Note: the PDK is modified. The flow below ran on IHP SG13G2 with a modified .lib file, in which the cells' delays, pin capacitances and power were randomly rescaled. The results are therefore not those of the original IHP SG13G2. The other PDK files (.lef, .gds, wire RC) are unchanged.

<file path="config.mk">
export PLATFORM = ihp-sg13g2
export DESIGN_NAME = logic_unit_arbiter
export DESIGN_NICKNAME = d
export VERILOG_FILES = /design/src/rtl/logic_unit_arbiter_pkg.sv /design/src/rtl/logic_unit_arbiter_shared_logic_unit.sv /design/src/rtl/logic_unit_arbiter.sv
export SDC_FILE = /design/constraint.sdc
export NUM_CORES = 1
export LEC_CHECK = 0
export ABC_CLOCK_PERIOD_IN_PS = 2100
export BUFFER_PORTS_ARGS = -buffer_cell sg13g2_buf_4
export CORE_MARGIN = 20
export CORE_UTILIZATION = 40
export DETAILED_ROUTE_END_ITERATION = 12
export LIB_FILES = /design/modified/sg13g2_stdcell_typ_1p20V_25C.lib
export PLACE_DENSITY = 0.67
export SYNTH_ARGS = -nofsm -noshare
export SYNTH_HDL_FRONTEND = slang
export SYNTH_HIERARCHICAL = 1
export SYNTH_SLANG_ARGS = --single-unit
</file>
<file path="constraint.sdc">
create_clock -name clk -period 2.1 [get_ports clk]
set_clock_uncertainty 0.2 [all_clocks]
set_input_delay 0.105 -clock clk [delete_from_list [all_inputs] [get_ports clk]]
set_output_delay 0.105 -clock clk [all_outputs]
set_load 0.01 [all_outputs]
</file>
<file path="src/rtl/logic_unit_arbiter_pkg.sv">
// Shared definitions for the logic-unit arbiter: opcode encodings and FSM states.
package logic_unit_arbiter_pkg;

    typedef logic [1:0] op_t;

    localparam op_t OP_AND  = 2'b00;
    localparam op_t OP_OR   = 2'b01;
    localparam op_t OP_XOR  = 2'b10;
    localparam op_t OP_NAND = 2'b11;

    typedef enum logic [1:0] {
        ST_IDLE = 2'd0,
        ST_BUSY = 2'd1,
        ST_RESP = 2'd2
    } state_t;

endpackage

</file>
<file path="src/rtl/logic_unit_arbiter_shared_logic_unit.sv">
// Shared WIDTH-bit two-input logic unit: per-bit primitive gates feeding an
// opcode-selected output. Purely combinational; the caller registers the result.
module shared_logic_unit
    import logic_unit_arbiter_pkg::*;
#(
    parameter int WIDTH = 8
) (
    input  op_t              op_i,
    input  logic [WIDTH-1:0] a_i,
    input  logic [WIDTH-1:0] b_i,
    output logic [WIDTH-1:0] y_o
);

    logic [WIDTH-1:0] and_w;
    logic [WIDTH-1:0] or_w;
    logic [WIDTH-1:0] xor_w;
    logic [WIDTH-1:0] nand_w;

    // One gate of each kind per bit; no carries between bits.
    for (genvar gi = 0; gi < WIDTH; gi++) begin : g_bit
        and  u_and  (and_w[gi],  a_i[gi], b_i[gi]);
        or   u_or   (or_w[gi],   a_i[gi], b_i[gi]);
        xor  u_xor  (xor_w[gi],  a_i[gi], b_i[gi]);
        nand u_nand (nand_w[gi], a_i[gi], b_i[gi]);
    end

    // Select the gate array output matching the opcode.
    always_comb begin
        y_o = and_w;
        case (op_i)
            OP_AND:  y_o = and_w;
            OP_OR:   y_o = or_w;
            OP_XOR:  y_o = xor_w;
            OP_NAND: y_o = nand_w;
            default: y_o = and_w;
        endcase
    end

endmodule

</file>
<file path="src/rtl/logic_unit_arbiter.sv">
// Round-robin arbiter that time-shares one registered logic unit among N
// requesters: grant, hold operands for LATENCY cycles, then pulse done with y.
module logic_unit_arbiter
    import logic_unit_arbiter_pkg::*;
#(
    parameter int N       = 4,
    parameter int WIDTH   = 8,
    parameter int LATENCY = 1
) (
    input  logic               clk,
    input  logic               rst_n,
    input  logic [N-1:0]       req,
    input  logic [2*N-1:0]     op,
    input  logic [WIDTH*N-1:0] a,
    input  logic [WIDTH*N-1:0] b,
    output logic [N-1:0]       gnt,
    output logic [N-1:0]       done,
    output logic [WIDTH-1:0]   y,
    output logic               busy
);

    localparam int PTR_W = (N > 1) ? $clog2(N) : 1;
    localparam int CNT_W = (LATENCY > 1) ? $clog2(LATENCY) : 1;

    // Unpacked views of the per-requester operand buses.
    op_t              op_arr [N];
    logic [WIDTH-1:0] a_arr  [N];
    logic [WIDTH-1:0] b_arr  [N];

    for (genvar gi = 0; gi < N; gi++) begin : g_unpack
        assign op_arr[gi] = op_t'(op[2*gi +: 2]);
        assign a_arr[gi]  = a[WIDTH*gi +: WIDTH];
        assign b_arr[gi]  = b[WIDTH*gi +: WIDTH];
    end

    state_t             state_q;
    logic [PTR_W-1:0]   ptr_q;
    logic [PTR_W-1:0]   w_q;
    logic [CNT_W-1:0]   cnt_q;
    op_t                op_q;
    logic [WIDTH-1:0]   a_q;
    logic [WIDTH-1:0]   b_q;
    logic [N-1:0]       gnt_q;
    logic [N-1:0]       done_q;
    logic [WIDTH-1:0]   y_q;
    logic               busy_q;

    // Requests at or above the pointer get first pick; otherwise wrap to the
    // lowest index. This yields the ptr, ptr+1, ... mod N search for any N.
    logic [N-1:0]       hi_mask;
    logic [N-1:0]       req_hi;
    logic [PTR_W-1:0]   win_d;
    logic [PTR_W-1:0]   ptr_d;

    for (genvar gi = 0; gi < N; gi++) begin : g_mask
        assign hi_mask[gi] = (PTR_W'(gi) >= ptr_q);
    end

    assign req_hi = req & hi_mask;

    // Priority-encode the lowest set bit of the wrapped request window.
    always_comb begin
        win_d = '0;
        if (|req_hi) begin
            for (int i = N - 1; i >= 0; i--) begin
                if (req_hi[i]) win_d = PTR_W'(i);
            end
        end else begin
            for (int i = N - 1; i >= 0; i--) begin
                if (req[i]) win_d = PTR_W'(i);
            end
        end
    end

    assign ptr_d = (win_d == PTR_W'(N - 1)) ? '0 : win_d + 1'b1;

    // The shared unit only ever sees the operands captured at grant time.
    logic [WIDTH-1:0] y_d;

    shared_logic_unit #(
        .WIDTH (WIDTH)
    ) u_unit (
        .op_i (op_q),
        .a_i  (a_q),
        .b_i  (b_q),
        .y_o  (y_d)
    );

    // FSM with all outputs registered alongside the state transition.
    always_ff @(posedge clk) begin
        if (!rst_n) begin
            state_q <= ST_IDLE;
            ptr_q   <= '0;
            w_q     <= '0;
            cnt_q   <= '0;
            op_q    <= OP_AND;
            a_q     <= '0;
            b_q     <= '0;
            gnt_q   <= '0;
            done_q  <= '0;
            y_q     <= '0;
            busy_q  <= 1'b0;
        end else begin
            case (state_q)
                ST_IDLE: begin
                    done_q <= '0;
                    gnt_q  <= '0;
                    if (|req) begin
                        w_q     <= win_d;
                        op_q    <= op_arr[win_d];
                        a_q     <= a_arr[win_d];
                        b_q     <= b_arr[win_d];
                        gnt_q   <= N'(1) << win_d;
                        ptr_q   <= ptr_d;
                        cnt_q   <= CNT_W'(LATENCY - 1);
                        busy_q  <= 1'b1;
                        state_q <= ST_BUSY;
                    end
                end
                ST_BUSY: begin
                    gnt_q <= '0;
                    if (cnt_q == '0) begin
                        done_q  <= N'(1) << w_q;
                        y_q     <= y_d;
                        state_q <= ST_RESP;
                    end else begin
                        cnt_q <= cnt_q - 1'b1;
                    end
                end
                ST_RESP: begin
                    done_q  <= '0;
                    busy_q  <= 1'b0;
                    state_q <= ST_IDLE;
                end
                default: begin
                    gnt_q   <= '0;
                    done_q  <= '0;
                    busy_q  <= 1'b0;
                    state_q <= ST_IDLE;
                end
            endcase
        end
    end

    assign gnt  = gnt_q;
    assign done = done_q;
    assign y    = y_q;
    assign busy = busy_q;

endmodule
</file>
<file path="ihp-sg13g2_excerpts/config.mk">
# Some lines of ihp-sg13g2/config.mk
# A value set with ?= is a default, which the design's own settings replace.
export DONT_USE_CELLS += \
sg13g2_lgcp_1 \
sg13g2_sighold \
sg13g2_slgcp_1 \
sg13g2_dfrbp_2
export CORE_MARGIN ?= 17.5
export PLACE_DENSITY ?= 0.65
export MIN_ROUTING_LAYER    ?= Metal2
export MAX_ROUTING_LAYER    ?= Metal5
</file>
<file path="ihp-sg13g2_excerpts/tech.lef">
# Some lines of ihp-sg13g2/lef/sg13g2_tech.lef
LAYER Metal1
  TYPE ROUTING ;
  DIRECTION HORIZONTAL ;
  PITCH 0.42 ;
  WIDTH 0.16 ;
END Metal1
LAYER Metal2
  TYPE ROUTING ;
  DIRECTION VERTICAL ;
  PITCH 0.48 ;
  WIDTH 0.20 ;
END Metal2
LAYER Metal3
  TYPE ROUTING ;
  DIRECTION HORIZONTAL ;
  PITCH 0.42 ;
  WIDTH 0.20 ;
END Metal3
LAYER Metal4
  TYPE ROUTING ;
  DIRECTION VERTICAL ;
  PITCH 0.48 ;
  WIDTH 0.20 ;
END Metal4
LAYER Metal5
  TYPE ROUTING ;
  DIRECTION HORIZONTAL ;
  PITCH 0.42 ;
  WIDTH 0.20 ;
END Metal5
# Some lines of ihp-sg13g2/lef/sg13g2_stdcell.lef
SITE CoreSite
  CLASS CORE ;
  SIZE 0.48 BY 3.78 ;
END CoreSite
</file>
<file path="ihp-sg13g2_excerpts/setRC.tcl">
# Some lines of ihp-sg13g2/setRC.tcl
# kohm/um and pF/um, for estimates until the routed wires are extracted.
set_layer_rc -layer Metal2 -resistance 2.53519E-03 -capacitance 1.69121E-04
set_layer_rc -layer Metal3 -resistance 1.54329E-03 -capacitance 1.82832E-04
set_layer_rc -layer Metal4 -resistance 6.31424E-04 -capacitance 1.66454E-04
set_layer_rc -layer Metal5 -resistance 6.84051E-04 -capacitance 8.57431E-05
set_wire_rc -signal -resistance 2.07259E-03 -capacitance 1.73072E-04
set_wire_rc -clock -resistance 2.48603E-03 -capacitance 1.44812E-04
</file>
<file path="ihp-sg13g2_excerpts/modified/cells.lib">
/* modified .lib (not the original values) */
/* Excerpt of the modified library that the flow read. It holds, for a selection of cell families,
   the type with the most instances after synthesis (run 1). It also covers part of the worst setup
   path after layout (run 1). Some of that path's arcs have their delay table, with only the index
   points near the path's slews and loads. Where several tables fit an arc's edges, the slowest sets
   its delay; tables that set no delay on this path are left out. Further tables are examples, with
   their first few index points only. Everything else is left out. */
/* /design/modified/sg13g2_stdcell_typ_1p20V_25C.lib (modified) */
library (sg13g2_stdcell_typ_1p20V_25C) {
  delay_model : table_lookup;
  capacitive_load_unit (1,pf);
  leakage_power_unit : "1pW";
  time_unit : "1ns";
  voltage_unit : "1V";
  nom_voltage : 1.2;
  power_lut_template (POWER_7x7ds1) {
    variable_1 : input_transition_time;
    variable_2 : total_output_net_capacitance;
  }
  lu_table_template (TIMING_DELAY_7x7ds1) {
    variable_1 : input_net_transition;
    variable_2 : total_output_net_capacitance;
  }
  power_lut_template (passive_POWER_7x1ds1) {
    variable_1 : input_transition_time;
  }
  cell (sg13g2_a21oi_1) {
    area : 9.072;
    cell_leakage_power : 70.9757;
    pin (Y) {
      direction : "output";
      function : "!((A1*A2)+B1)";
      internal_power () {
        related_pin : "B1";
        rise_power (POWER_7x7ds1) {
          index_1 ("0.0186, 0.0966");
          index_2 ("0.001, 0.0234");
          values ( \
            "0.00167563, 0.00200996", \
            "0.00163122, 0.00182401" \
          );
        }
      }
    }
    pin (A1) {
      direction : "input";
      capacitance : 0.00382768;
    }
    pin (A2) {
      direction : "input";
      capacitance : 0.00387285;
    }
    pin (B1) {
      direction : "input";
      capacitance : 0.00365543;
    }
  }
  cell (sg13g2_a221oi_1) {
    area : 14.5152;
    pin (Y) {
      direction : "output";
      function : "!((A1*A2)+(B1*B2)+C1)";
      timing () {
        related_pin : "B1";
        timing_sense : negative_unate;
        timing_type : combinational;
        when : "(A1 * !A2 * B2 * !C1)";
        cell_rise (TIMING_DELAY_7x7ds1) {
          index_1 ("0.0186, 0.0966, 0.174");
          index_2 ("0.0234, 0.039, 0.0648");
          values ( \
            "0.29327, 0.429449, 0.654336", \
            "0.32269, 0.459461, 0.684959", \
            "0.348398, 0.485512, 0.711358" \
          );
        }
      }
    }
    pin (A1) {
      direction : "input";
      capacitance : 0.00376752;
    }
    pin (A2) {
      direction : "input";
      capacitance : 0.00381314;
    }
    pin (B1) {
      direction : "input";
      capacitance : 0.00371415;
    }
    pin (B2) {
      direction : "input";
      capacitance : 0.00383615;
    }
    pin (C1) {
      direction : "input";
      capacitance : 0.00362699;
    }
  }
  cell (sg13g2_and2_1) {
    area : 9.072;
    cell_leakage_power : 96.327;
    pin (X) {
      direction : "output";
      function : "(A*B)";
      timing () {
        related_pin : "B";
        timing_sense : positive_unate;
        timing_type : combinational;
        cell_rise (TIMING_DELAY_7x7ds1) {
          index_1 ("0.0186, 0.0966");
          index_2 ("0.001, 0.0234, 0.039");
          values ( \
            "0.0701558, 0.13831, 0.181464", \
            "0.100764, 0.1697, 0.212909" \
          );
        }
      }
    }
    pin (A) {
      direction : "input";
      capacitance : 0.00277139;
    }
    pin (B) {
      direction : "input";
      capacitance : 0.00276437;
    }
  }
  cell (sg13g2_buf_4) {
    area : 14.5152;
    pin (X) {
      direction : "output";
      function : "A";
      timing () {
        related_pin : "A";
        timing_sense : positive_unate;
        timing_type : combinational;
        cell_rise (TIMING_DELAY_7x7ds1) {
          index_1 ("0.3294, 0.6408");
          index_2 ("0.001, 0.0936");
          values ( \
            "0.323668, 0.470926", \
            "0.435693, 0.597894" \
          );
        }
        cell_fall (TIMING_DELAY_7x7ds1) {
          index_1 ("0.0186, 0.0966");
          index_2 ("0.001, 0.0936, 0.156");
          values ( \
            "0.108654, 0.220364, 0.281983", \
            "0.17373, 0.287196, 0.349087" \
          );
        }
      }
    }
    pin (A) {
      direction : "input";
      capacitance : 0.00381321;
    }
  }
  cell (sg13g2_buf_8) {
    area : 23.5872;
    cell_leakage_power : 415.614;
    pin (X) {
      direction : "output";
      function : "A";
    }
    pin (A) {
      direction : "input";
      capacitance : 0.00882275;
    }
  }
  cell (sg13g2_dfrbpq_1) {
    area : 48.9888;
    cell_leakage_power : 270.573;
    pin (Q) {
      direction : "output";
      function : "IQ";
      timing () {
        related_pin : "CLK";
        timing_sense : non_unate;
        timing_type : rising_edge;
        cell_rise (TIMING_DELAY_7x7ds1) {
          index_1 ("0.0186, 0.0966");
          index_2 ("0.001, 0.0234");
          values ( \
            "0.276672, 0.392154", \
            "0.343173, 0.459673" \
          );
        }
      }
    }
    pin (CLK) {
      direction : "input";
      capacitance : 0.00282507;
      internal_power () {
        rise_power (passive_POWER_7x1ds1) {
          index_1 ("0.0186, 0.0966, 0.174");
          values ( \
            "0.00762229, 0.00735574, 0.00737396" \
          );
        }
      }
    }
    pin (D) {
      direction : "input";
      capacitance : 0.00144801;
    }
    pin (RESET_B) {
      direction : "input";
      capacitance : 0.00518839;
    }
    ff (IQ,IQN) {
      clear : "RESET_B'";
      clocked_on : "CLK";
      next_state : "D";
    }
  }
  cell (sg13g2_inv_1) {
    area : 5.4432;
    cell_leakage_power : 59.223;
    pin (Y) {
      direction : "output";
      function : "!(A)";
      timing () {
        related_pin : "A";
        timing_sense : negative_unate;
        timing_type : combinational;
        cell_rise (TIMING_DELAY_7x7ds1) {
          index_1 ("0.0186, 0.0966, 0.174");
          index_2 ("0.001, 0.0234, 0.039");
          values ( \
            "0.0199478, 0.08235, 0.124293", \
            "0.0386384, 0.123558, 0.167172", \
            "0.0479755, 0.156199, 0.2049" \
          );
        }
      }
    }
    pin (A) {
      direction : "input";
      capacitance : 0.00252336;
    }
  }
  cell (sg13g2_mux2_1) {
    area : 18.144;
    cell_leakage_power : 256.193;
    pin (X) {
      direction : "output";
      function : "(!S*A0)+(S*A1)";
      timing () {
        related_pin : "A1";
        timing_sense : positive_unate;
        timing_type : combinational;
        cell_rise (TIMING_DELAY_7x7ds1) {
          index_1 ("0.0966, 0.174");
          index_2 ("0.001, 0.0234");
          values ( \
            "0.16887, 0.287119", \
            "0.203727, 0.325967" \
          );
        }
      }
      internal_power () {
        related_pin : "S";
        rise_power (POWER_7x7ds1) {
          index_1 ("0.0186, 0.0966, 0.174");
          index_2 ("0.001, 0.0234");
          values ( \
            "0.00707988, 0.00737675", \
            "0.00700864, 0.00729045", \
            "0.0069843, 0.00721089" \
          );
        }
      }
    }
    pin (A0) {
      direction : "input";
      capacitance : 0.00241908;
    }
    pin (A1) {
      direction : "input";
      capacitance : 0.00250961;
    }
    pin (S) {
      direction : "input";
      capacitance : 0.00439377;
    }
  }
  cell (sg13g2_nand2b_1) {
    area : 9.072;
    cell_leakage_power : 74.5984;
    pin (Y) {
      direction : "output";
      function : "!(!A_N*B)";
      timing () {
        related_pin : "A_N";
        timing_sense : positive_unate;
        timing_type : combinational;
        cell_rise (TIMING_DELAY_7x7ds1) {
          index_1 ("0.0186, 0.0966, 0.174");
          index_2 ("0.001, 0.0234, 0.039");
          values ( \
            "0.0557362, 0.125792, 0.17236", \
            "0.091422, 0.162089, 0.208857", \
            "0.113928, 0.185242, 0.231935" \
          );
        }
      }
    }
    pin (A_N) {
      direction : "input";
      capacitance : 0.00217491;
    }
    pin (B) {
      direction : "input";
      capacitance : 0.00293461;
    }
  }
  cell (sg13g2_nor3_1) {
    area : 9.072;
    cell_leakage_power : 58.9521;
    pin (Y) {
      direction : "output";
      function : "!(A+B+C)";
      timing () {
        related_pin : "A";
        timing_sense : negative_unate;
        timing_type : combinational;
        cell_rise (TIMING_DELAY_7x7ds1) {
          index_1 ("0.0186, 0.0966");
          index_2 ("0.001, 0.0234");
          values ( \
            "0.0783019, 0.281114", \
            "0.104387, 0.309044" \
          );
        }
      }
    }
    pin (A) {
      direction : "input";
      capacitance : 0.00355296;
    }
    pin (B) {
      direction : "input";
      capacitance : 0.00356627;
    }
    pin (C) {
      direction : "input";
      capacitance : 0.00342054;
    }
  }
  cell (sg13g2_o21ai_1) {
    area : 9.072;
    cell_leakage_power : 120.308;
    pin (Y) {
      direction : "output";
      function : "!((A1+A2)*B1)";
      timing () {
        related_pin : "A1";
        timing_sense : negative_unate;
        timing_type : combinational;
        cell_rise (TIMING_DELAY_7x7ds1) {
          index_1 ("0.0186, 0.0966, 0.174");
          index_2 ("0.001, 0.0234");
          values ( \
            "0.0688467, 0.230336", \
            "0.0982087, 0.263713", \
            "0.117301, 0.292278" \
          );
        }
      }
    }
    pin (A1) {
      direction : "input";
      capacitance : 0.0030344;
    }
    pin (A2) {
      direction : "input";
      capacitance : 0.00300654;
    }
    pin (B1) {
      direction : "input";
      capacitance : 0.00288867;
    }
  }
  cell (sg13g2_or2_1) {
    area : 9.072;
    cell_leakage_power : 132.129;
    pin (X) {
      direction : "output";
      function : "(A+B)";
      timing () {
        related_pin : "B";
        timing_sense : positive_unate;
        timing_type : combinational;
        cell_fall (TIMING_DELAY_7x7ds1) {
          index_1 ("0.0186, 0.0966, 0.174");
          index_2 ("0.001, 0.0234, 0.039");
          values ( \
            "0.120423, 0.211113, 0.261311", \
            "0.165168, 0.257069, 0.307723", \
            "0.196903, 0.290926, 0.341905" \
          );
        }
      }
    }
    pin (A) {
      direction : "input";
      capacitance : 0.00214781;
    }
    pin (B) {
      direction : "input";
      capacitance : 0.00199849;
    }
  }
  cell (sg13g2_tiehi) {
    area : 7.2576;
    cell_leakage_power : 52.8402;
    pin (L_HI) {
      direction : "output";
      function : "1";
    }
  }
}
</file>
(results with the modified .lib)
# Cells and area after synthesis (run 1), for the excerpt's cell types
# synth_cells_by_type
lib_cell,n,total_area_um2
dfrbpq_1,41,2008.5
a21oi_1,40,362.9
a221oi_1,22,319.3
o21ai_1,22,199.6
and2_1,13,117.9
mux2_1,12,217.7
nor3_1,12,108.9
or2_1,10,90.7
buf_8,8,188.7
inv_1,6,32.7
nand2b_1,3,27.2
buf_4,2,29.0
tiehi,1,7.3
other types (12),68,744.9
all cells,260,4455.4

# Cell delays on the worst setup path of the routed design (run 1)
# Extracted parasitics: loads include the wires, and delays are computed at the effective capacitance, not at the whole load.
# layout_path_start
path_kind,in2reg
input_arrival_ns,0.1050
# layout_arcs
lib_cell,arc,edge_in_out,input_wire_delay_ns,in_slew_ns,fanout,output_load_pF,arc_delay_ns,t_out_ns
dlygate4sd3_1,A->X,fall->fall,0.0000,0.0001,1,0.0051,0.6315,0.7366
buf_4,A->X,fall->fall,0.0000,0.0742,5,0.0229,0.1816,0.9183
or2_1,B->X,fall->fall,0.0001,0.0571,1,0.0058,0.1618,1.0802
a221oi_1,B1->Y,fall->rise,0.0000,0.0494,4,0.0278,0.3435,1.4238
buf_4,A->X,rise->rise,0.0003,0.3954,8,0.0460,0.4199,1.8440
mux2_1,A1->X,rise->rise,0.0006,0.1268,1,0.0038,0.1976,2.0422
and2_1,B->X,rise->rise,0.0000,0.0611,1,0.0028,0.0925,2.1347
# layout_path_end
arrival_ns,2.1347
t_required_ns,2.1579
slack_ns,0.0232

(results with the modified .lib)
==> results.md, run 1 <==
- Starting Density: 0.415
- First-iteration detailed-routing DRC count: 263
- CORE AREA: 10,700 um^2
- Post-synth top area cell: dfrbpq_1
- Worst slack, placed: 0.0716 ns
- Skew-Pair Late Insertion Delay: 0.44 ns
- Max Cap Viol: 0
- Library cells used by synthesis: 25
- Area of placed instances: 6030 um^2
- Commonest non-fill, non-tap cell in the layout: buf_4
- Wl on Metal2: 7.42 mm
- Initial antenna violation count: 0
- CP arrival: 2.13 ns
- Number of global-route vias before repair: 2,934
- Synthesis Warnings: 4
- Clock root cell: buf_4
- Critical Path End Type: flip-flop
- N_diodes: 0
- RSZ-0062 raised after global routing: true
- Worst vdd ir: 0.00586 V
- CP startpoint kind: input pin
- 1st-pass router iterations: 4
- Routed via count: 2,846
- Final worst path period share: 0.989
- Register area share after synthesis: 0.451
- Most frequent cells in the layout: 104 x buf_4, 76 x dlygate4sd3_1, 41 x tiehi
- Die Wd: 146 um
- Die height: 146 um
- Metal3 wire length: 5.21 mm
- Worst Hold End: ptr_q[1]
- Final Wtd Congestion: 0.551
- Longest Clk Path Bufs: 2
- Worst Hold Class: input pin to flip-flop
- Clock transition at path regs: 0.09 ns
- Rows: 27
- Share of layout cells above drive strength 1: 0.256
- Port Buffers: 94
- #FFs+latches synth: 41
- Max Clk Rate: 0.482 GHz
- WS Path Type: input pin to flip-flop
- Ports: 95
- Run status: finished, final reports clean
- Hold path startpoint: req[0]
- Mapped cell area: 4460 um^2
- Die Area: 21,200 um^2
- Final Critical Period: 2.08 ns
- Clk sinks: 41
- Total power density per cell area: 231 nW/um^2
- Grt ovf: 0
- Largest net degree at the start of global routing: 9
- Synth top area share: 0.451
- Synth Flop Type: dfrbpq_1
- Syn avg cell area: 17.1 um^2
- GRT Util Overall: 0.0865
- Hold slack: 0.0846 ns
- Relative max-transition margin: 0.842
- Crit Path Max Fanout: 8
- Setup Total Neg Slack: 0 ns
- First-pass GRT wire length: 20.5 mm
- CTS Buf Count: 9
- Final net count: 573
- Leak pwr: 217 nW
- R2r setup slk: 0.07 ns
- Wire length per cell: 26.8 um
- Final Setup Violations: 0
- WHS Path Cells: 6
- Area contributors post-synth: dfrbpq_1 45%, a21oi_1 8.1%, a221oi_1 7.2%, a22oi_1 5.1%, mux2_1 4.9%
- CTS tree: built
- Final Total Pwr: 1.74 mW
- Least-Margin Pin Slew: 0.395 ns
- Number of cells produced by synthesis: 260
- RR Startpoint: ptr_q[1]
- DRC Markers: 0
- Final Max Tran Viols: 0
- WP data required: 2.16 ns
- Metal4 routed WL: 767 um
- Post-route ant nets: 0
- Detailed-route wire length: 13.4 mm
- R2R depth: 5
- Crit Reg-Reg Endpoint: gnt[1]
- Max H-tree Level: 3
- Worst Slack Setup Final: 0.0232 ns
- Max-fanout violation count: 0
- Final hold violations: 0
- Tapcells: 0
- Area Overhead vs Synth: 68.6%
- Design area: 7510 um^2
- HPWL Detailed: 9.29 mm
- Via density per instance: 5.69
## flip-flops by register name, summed over array words and instances (netlist names)
name     count
y            8
ptr_q        2
a_q          8
op_q         2
gnt          4
state_q      2
done         4
w_q          2
busy         1
b_q          8
## cell usage after synthesis, types with 4 or more instances
library cell and number:
a21o_1 4, a21oi_1 40, a221oi_1 22, a22oi_1 21, and2_1 13, and3_1 9, buf_1 8, buf_2 4
buf_8 8, dfrbpq_1 41, inv_1 6, mux2_1 12, nor2_1 6, nor2b_1 9, nor3_1 12, o21ai_1 22
or2_1 10
## final cells by class
class	count	area, um^2
tie cells	41	298
clock buffers	16	194
repair buffers	208	2970
multi-input cells	187	2000
inverters	7	39.9
fillers	486	3220
flip-flops and latches	41	2010
## metrics by stage
step / instances / utilization
4_1_cts: 498 / 0.696
6_report: 500 / 0.700
3_5_place_dp: 406 / 0.562
5_1_grt: 500 / 0.700
3_3_place_gp: 406 / 0.562
2_1_floorplan: 300 / -
## critical path: stages
cell,delay (ns)
dlygate4sd3_1,0.63
buf_4,0.18
or2_1,0.16
a221oi_1,0.34
buf_4,0.42
mux2_1,0.20
and2_1,0.09
## routing by layer
metal,share of wire,up-vias,track usage
Metal5,0,-,0
Metal2,0.55,1295,0.239
Metal3,0.39,110,0.118
Metal4,0.057,0,0.00433
Metal1,-,1441,-
## timing repair
| item | in CTS | in global routing |
|---|---|---|
| gates resized for setup | 2 | 7 |
| setup buffers | 0 | 2 |
| hold buffers | 76 | 0 |
| endpoints found under the hold margin | 30 | 0 |
| pin swaps | 0 | 0 |
| setup endpoints to repair | 2 | 21 |
## power breakdown
| part | internal (mW) | switching, mW |
|---|---|---|
| clock network | 0.188 | 0.193 |
| logic | 0.260 | 0.255 |
| registers | 0.791 | 0.0510 |
| total | 1.24 | 0.500 |
## worst max path at each step
stage | startpoint | to | slack (ns) | cells after the start
after floorplan | ptr_q[1] | a_q[2] | 0.35 | 6
after global placement | ptr_q[1] | a_q[1] | 0.12 | 7
after detailed placement | ptr_q[1] | b_q[6] | 0.07 | 7
after CTS | ptr_q[1] | a_q[1] | 0.0005 | 7
after global routing | ptr_q[0] | a_q[5] | -0.03 | 5
final | req[3] | gnt[1] | 0.02 | 7
## cell families after synthesis
logic type,after synthesis,share of synthesized area
other cells,1,0.00163
flops,41,0.451
mux,12,0.0489
buf+inv,31,0.0994
simple gates,66,0.139
compound gates,109,0.260
No activity file was read; power rests on OpenSTA's default activity.
==> run 2: changes to the inputs <==
--- a/config.mk
+++ b/config.mk
@@ -6,12 +6,13 @@
 export NUM_CORES = 1
 export LEC_CHECK = 0
 export ABC_CLOCK_PERIOD_IN_PS = 2100
-export BUFFER_PORTS_ARGS = -buffer_cell sg13g2_buf_4
 export CORE_MARGIN = 20
 export CORE_UTILIZATION = 40
 export DETAILED_ROUTE_END_ITERATION = 12
+export DONT_BUFFER_PORTS = 1
 export LIB_FILES = /design/modified/sg13g2_stdcell_typ_1p20V_25C.lib
-export PLACE_DENSITY = 0.67
+export PLACE_DENSITY = 0.57
+export SLEW_MARGIN = 20
 export SYNTH_ARGS = -nofsm -noshare
 export SYNTH_HDL_FRONTEND = slang
 export SYNTH_HIERARCHICAL = 1
(results with the modified .lib)
==> run 2 against run 1 <==
  * Design area is 17% lower
  * Worst setup slack improved by 0.056 ns
  * Critical path depth stayed put
  * Global-route usage fell by 0.48 points
  * Flip-flop and latch count did not move
  * Sequential share of layout area is 5.6 points higher
  * Clock power rose by 2%
  * Wire length shrank 3.9%
  * Die area did not move
  * Count of clock-buffer cells in the layout did not move
  * Critical path type is now flip-flop to flip-flop
  * Largest power group unchanged
==> results.md, run 2 (synthesis results as in run 1) <==
- Final worst path period share: 0.962 (-0.0268)
- Worst Slack Setup Final: 0.0793 ns (+0.0562 ns)
- Post-route ant nets: 0 (unchanged)
- CTS Buf Count: 9 (unchanged)
- GRT Util Overall: 0.0817 (-0.00478)
- First-iteration detailed-routing DRC count: 245 (-6.8%)
- Initial antenna violation count: 0 (unchanged)
- Number of global-route vias before repair: 2,540 (-13%)
- HPWL Detailed: 8.33 mm (-10%)
- Crit Path Max Fanout: 7 (-1)
- Detailed-route wire length: 12.9 mm (-3.9%)
- Port Buffers: 0 (-100%)
- Share of layout cells above drive strength 1: 0.0941 (-0.162)
- Clock root cell: buf_4
- Run status: finished, final reports clean
- Clk sinks: 41 (unchanged)
- Final net count: 477 (-17%)
- Die height: 146 um (unchanged)
- Area Overhead vs Synth: 39.6%
- Worst slack, placed: -0.0976 ns (-0.169 ns)
- Worst vdd ir: 0.00337 V (-43%)
- Die Area: 21,200 um^2 (unchanged)
- Critical Path Max Stage Delay: 0.43 ns (-0.20 ns)
- CP arrival: 2.05 ns (-0.08 ns)
- Ports: 95 (unchanged)
- Max-fanout violation count: 0 (unchanged)
- CP delay by family, top: compound AO/OA/AOI/OAI gates
- WS Path Type: flip-flop to flip-flop
- WP data required: 2.13 ns (-0.03 ns)
- CP startpoint kind: flip-flop
- Critical Path End Type: flip-flop
- Via density per instance: 6.28 (+10%)
- Final Max Tran Viols: 0 (unchanged)
- CORE AREA: 10,700 um^2 (unchanged)
- Slowest CP cell: dfrbpq_2
- Final hold violations: 0 (unchanged)
- Routed via count: 2,536 (-11%)
- Least-Margin Pin Slew: 0.328 ns (-0.0671 ns)
- Final Total Pwr: 1.67 mW (-3.8%)
- Relative max-transition margin: 0.869 (+0.0268)
- Max H-tree Level: 3 (unchanged)
- Commonest non-fill, non-tap cell in the layout: dlygate4sd3_1
- Starting Density: 0.415 (unchanged)
- Largest net degree at the start of global routing: 36 (+27)
- DRC Markers: 0 (unchanged)
- Worst Path Buf+Inv: 3 (unchanged)
- Total power density per cell area: 269 nW/um^2 (+16%)
- Fillers: 570 (+17%)
- Clock transition at path regs: 0.09 ns (about the same)
- Max Clk Rate: 0.495 GHz (+2.8%)
- Rows: 27 (unchanged)
- Leak pwr: 276 nW (+27%)
- Skew-Pair Late Insertion Delay: 0.46 ns (+0.02 ns)
- Final Critical Period: 2.02 ns (-0.0562 ns)
- CTS tree: built
- Hold slack: 0.0109 ns (-0.0737 ns)
- Wire length per cell: 31.9 um (+19%)
- 1st-pass router iterations: 4 (unchanged)
- Die Wd: 146 um (unchanged)
- N_diodes: 0 (unchanged)
- Max Cap Viol: 0 (unchanged)
- First-pass GRT wire length: 19.1 mm (-6.8%)
- Tapcells: 0 (unchanged)
- CP most frequent cell: a221oi_1
- Worst Hold Class: input pin to flip-flop
- Cell chain of the critical path: inv_1 -> a21o_1 -> a221oi_1 -> buf_8 -> buf_1 -> a221oi_1 -> a21oi_1
- Final Setup Violations: 0 (unchanged)
- Longest Clk Path Bufs: 2 (unchanged)
- Final Wtd Congestion: 0.607 (+10%)
- Most frequent cells in the layout: 77 x dlygate4sd3_1, 41 x tiehi, 40 x a21oi_1, 40 x dfrbpq_1
- Grt ovf: 0 (unchanged)
- RSZ-0062 raised after global routing: false
[run 2: changes by cell type in the layout (fill, tap and decap cells not counted), sizes merged]
cell / before / now
dlygate4sd3: 76 / 77
buf: 148 / 51
[run 2: path summary, 6_finish.rpt]
kind | end | cells after the start | slack (ns) | startpoint
worst max register to register | a_q[4] | 7 | 0.08 | ptr_q[1]
worst min register to register | done[0] | 1 | 0.33 | w_q[0]
worst max-delay path | a_q[4] | 7 | 0.08 | ptr_q[1]
worst min-delay path | ptr_q[0] | 4 | 0.01 | req[2]
[run 2: tightest hold or removal path, delay by kind of cell]
family / cells / cell delay [ns]
AO/OA/AOI/OAI: 2 / 0.17
AND/OR/NAND/NOR: 2 / 0.30
[run 2: power by group]
| part | internal (mW) | switching [mW] |
|---|---|---|
| clock network | 0.189 | 0.200 |
| logic | 0.201 | 0.241 |
| registers | 0.791 | 0.0524 |
[run 2: per-stage QoR]
stage	util	std cells	setup TNS, ns	cell area [um^2]
after floorplan	-	300	0	4750
after global placement	0.428	302	-0.773	4590
after detailed placement	0.428	302	-0.816	4590
after CTS	0.570	398	0	6110
after global routing	0.580	404	0	6220
final	0.580	404	0	6220
[run 2: area by class of cell]
| type | count | area [um^2] | area share |
|---|---|---|---|
| flip-flops and latches | 41 | 2010 | 0.323 |
| multi-input cells | 187 | 2000 | 0.322 |
| repair buffers | 112 | 1680 | 0.270 |
| tie cells | 41 | 298 | 0.0478 |
| clock buffers | 16 | 194 | 0.0312 |
| inverters | 7 | 39.9 | 0.00642 |
[run 2: what timing repair did]
| action | CTS | global route |
|---|---|---|
| hold endpoints to repair | 41 | 0 |
| cloned | 0 | 0 |
| pin swaps | 2 | 0 |
| hold buffers | 77 | 0 |
| setup buffers | 3 | 0 |
| gates resized for setup | 5 | 16 |
| setup endpoints to repair | 18 | 19 |
[run 2: layer usage]
layer	global-route usage	vias to the layer above	wire, um
Metal1	-	1254	-
Metal2	0.226	1173	6890
Metal3	0.115	109	5350
Metal4	0	0	642
Metal5	0	-	0
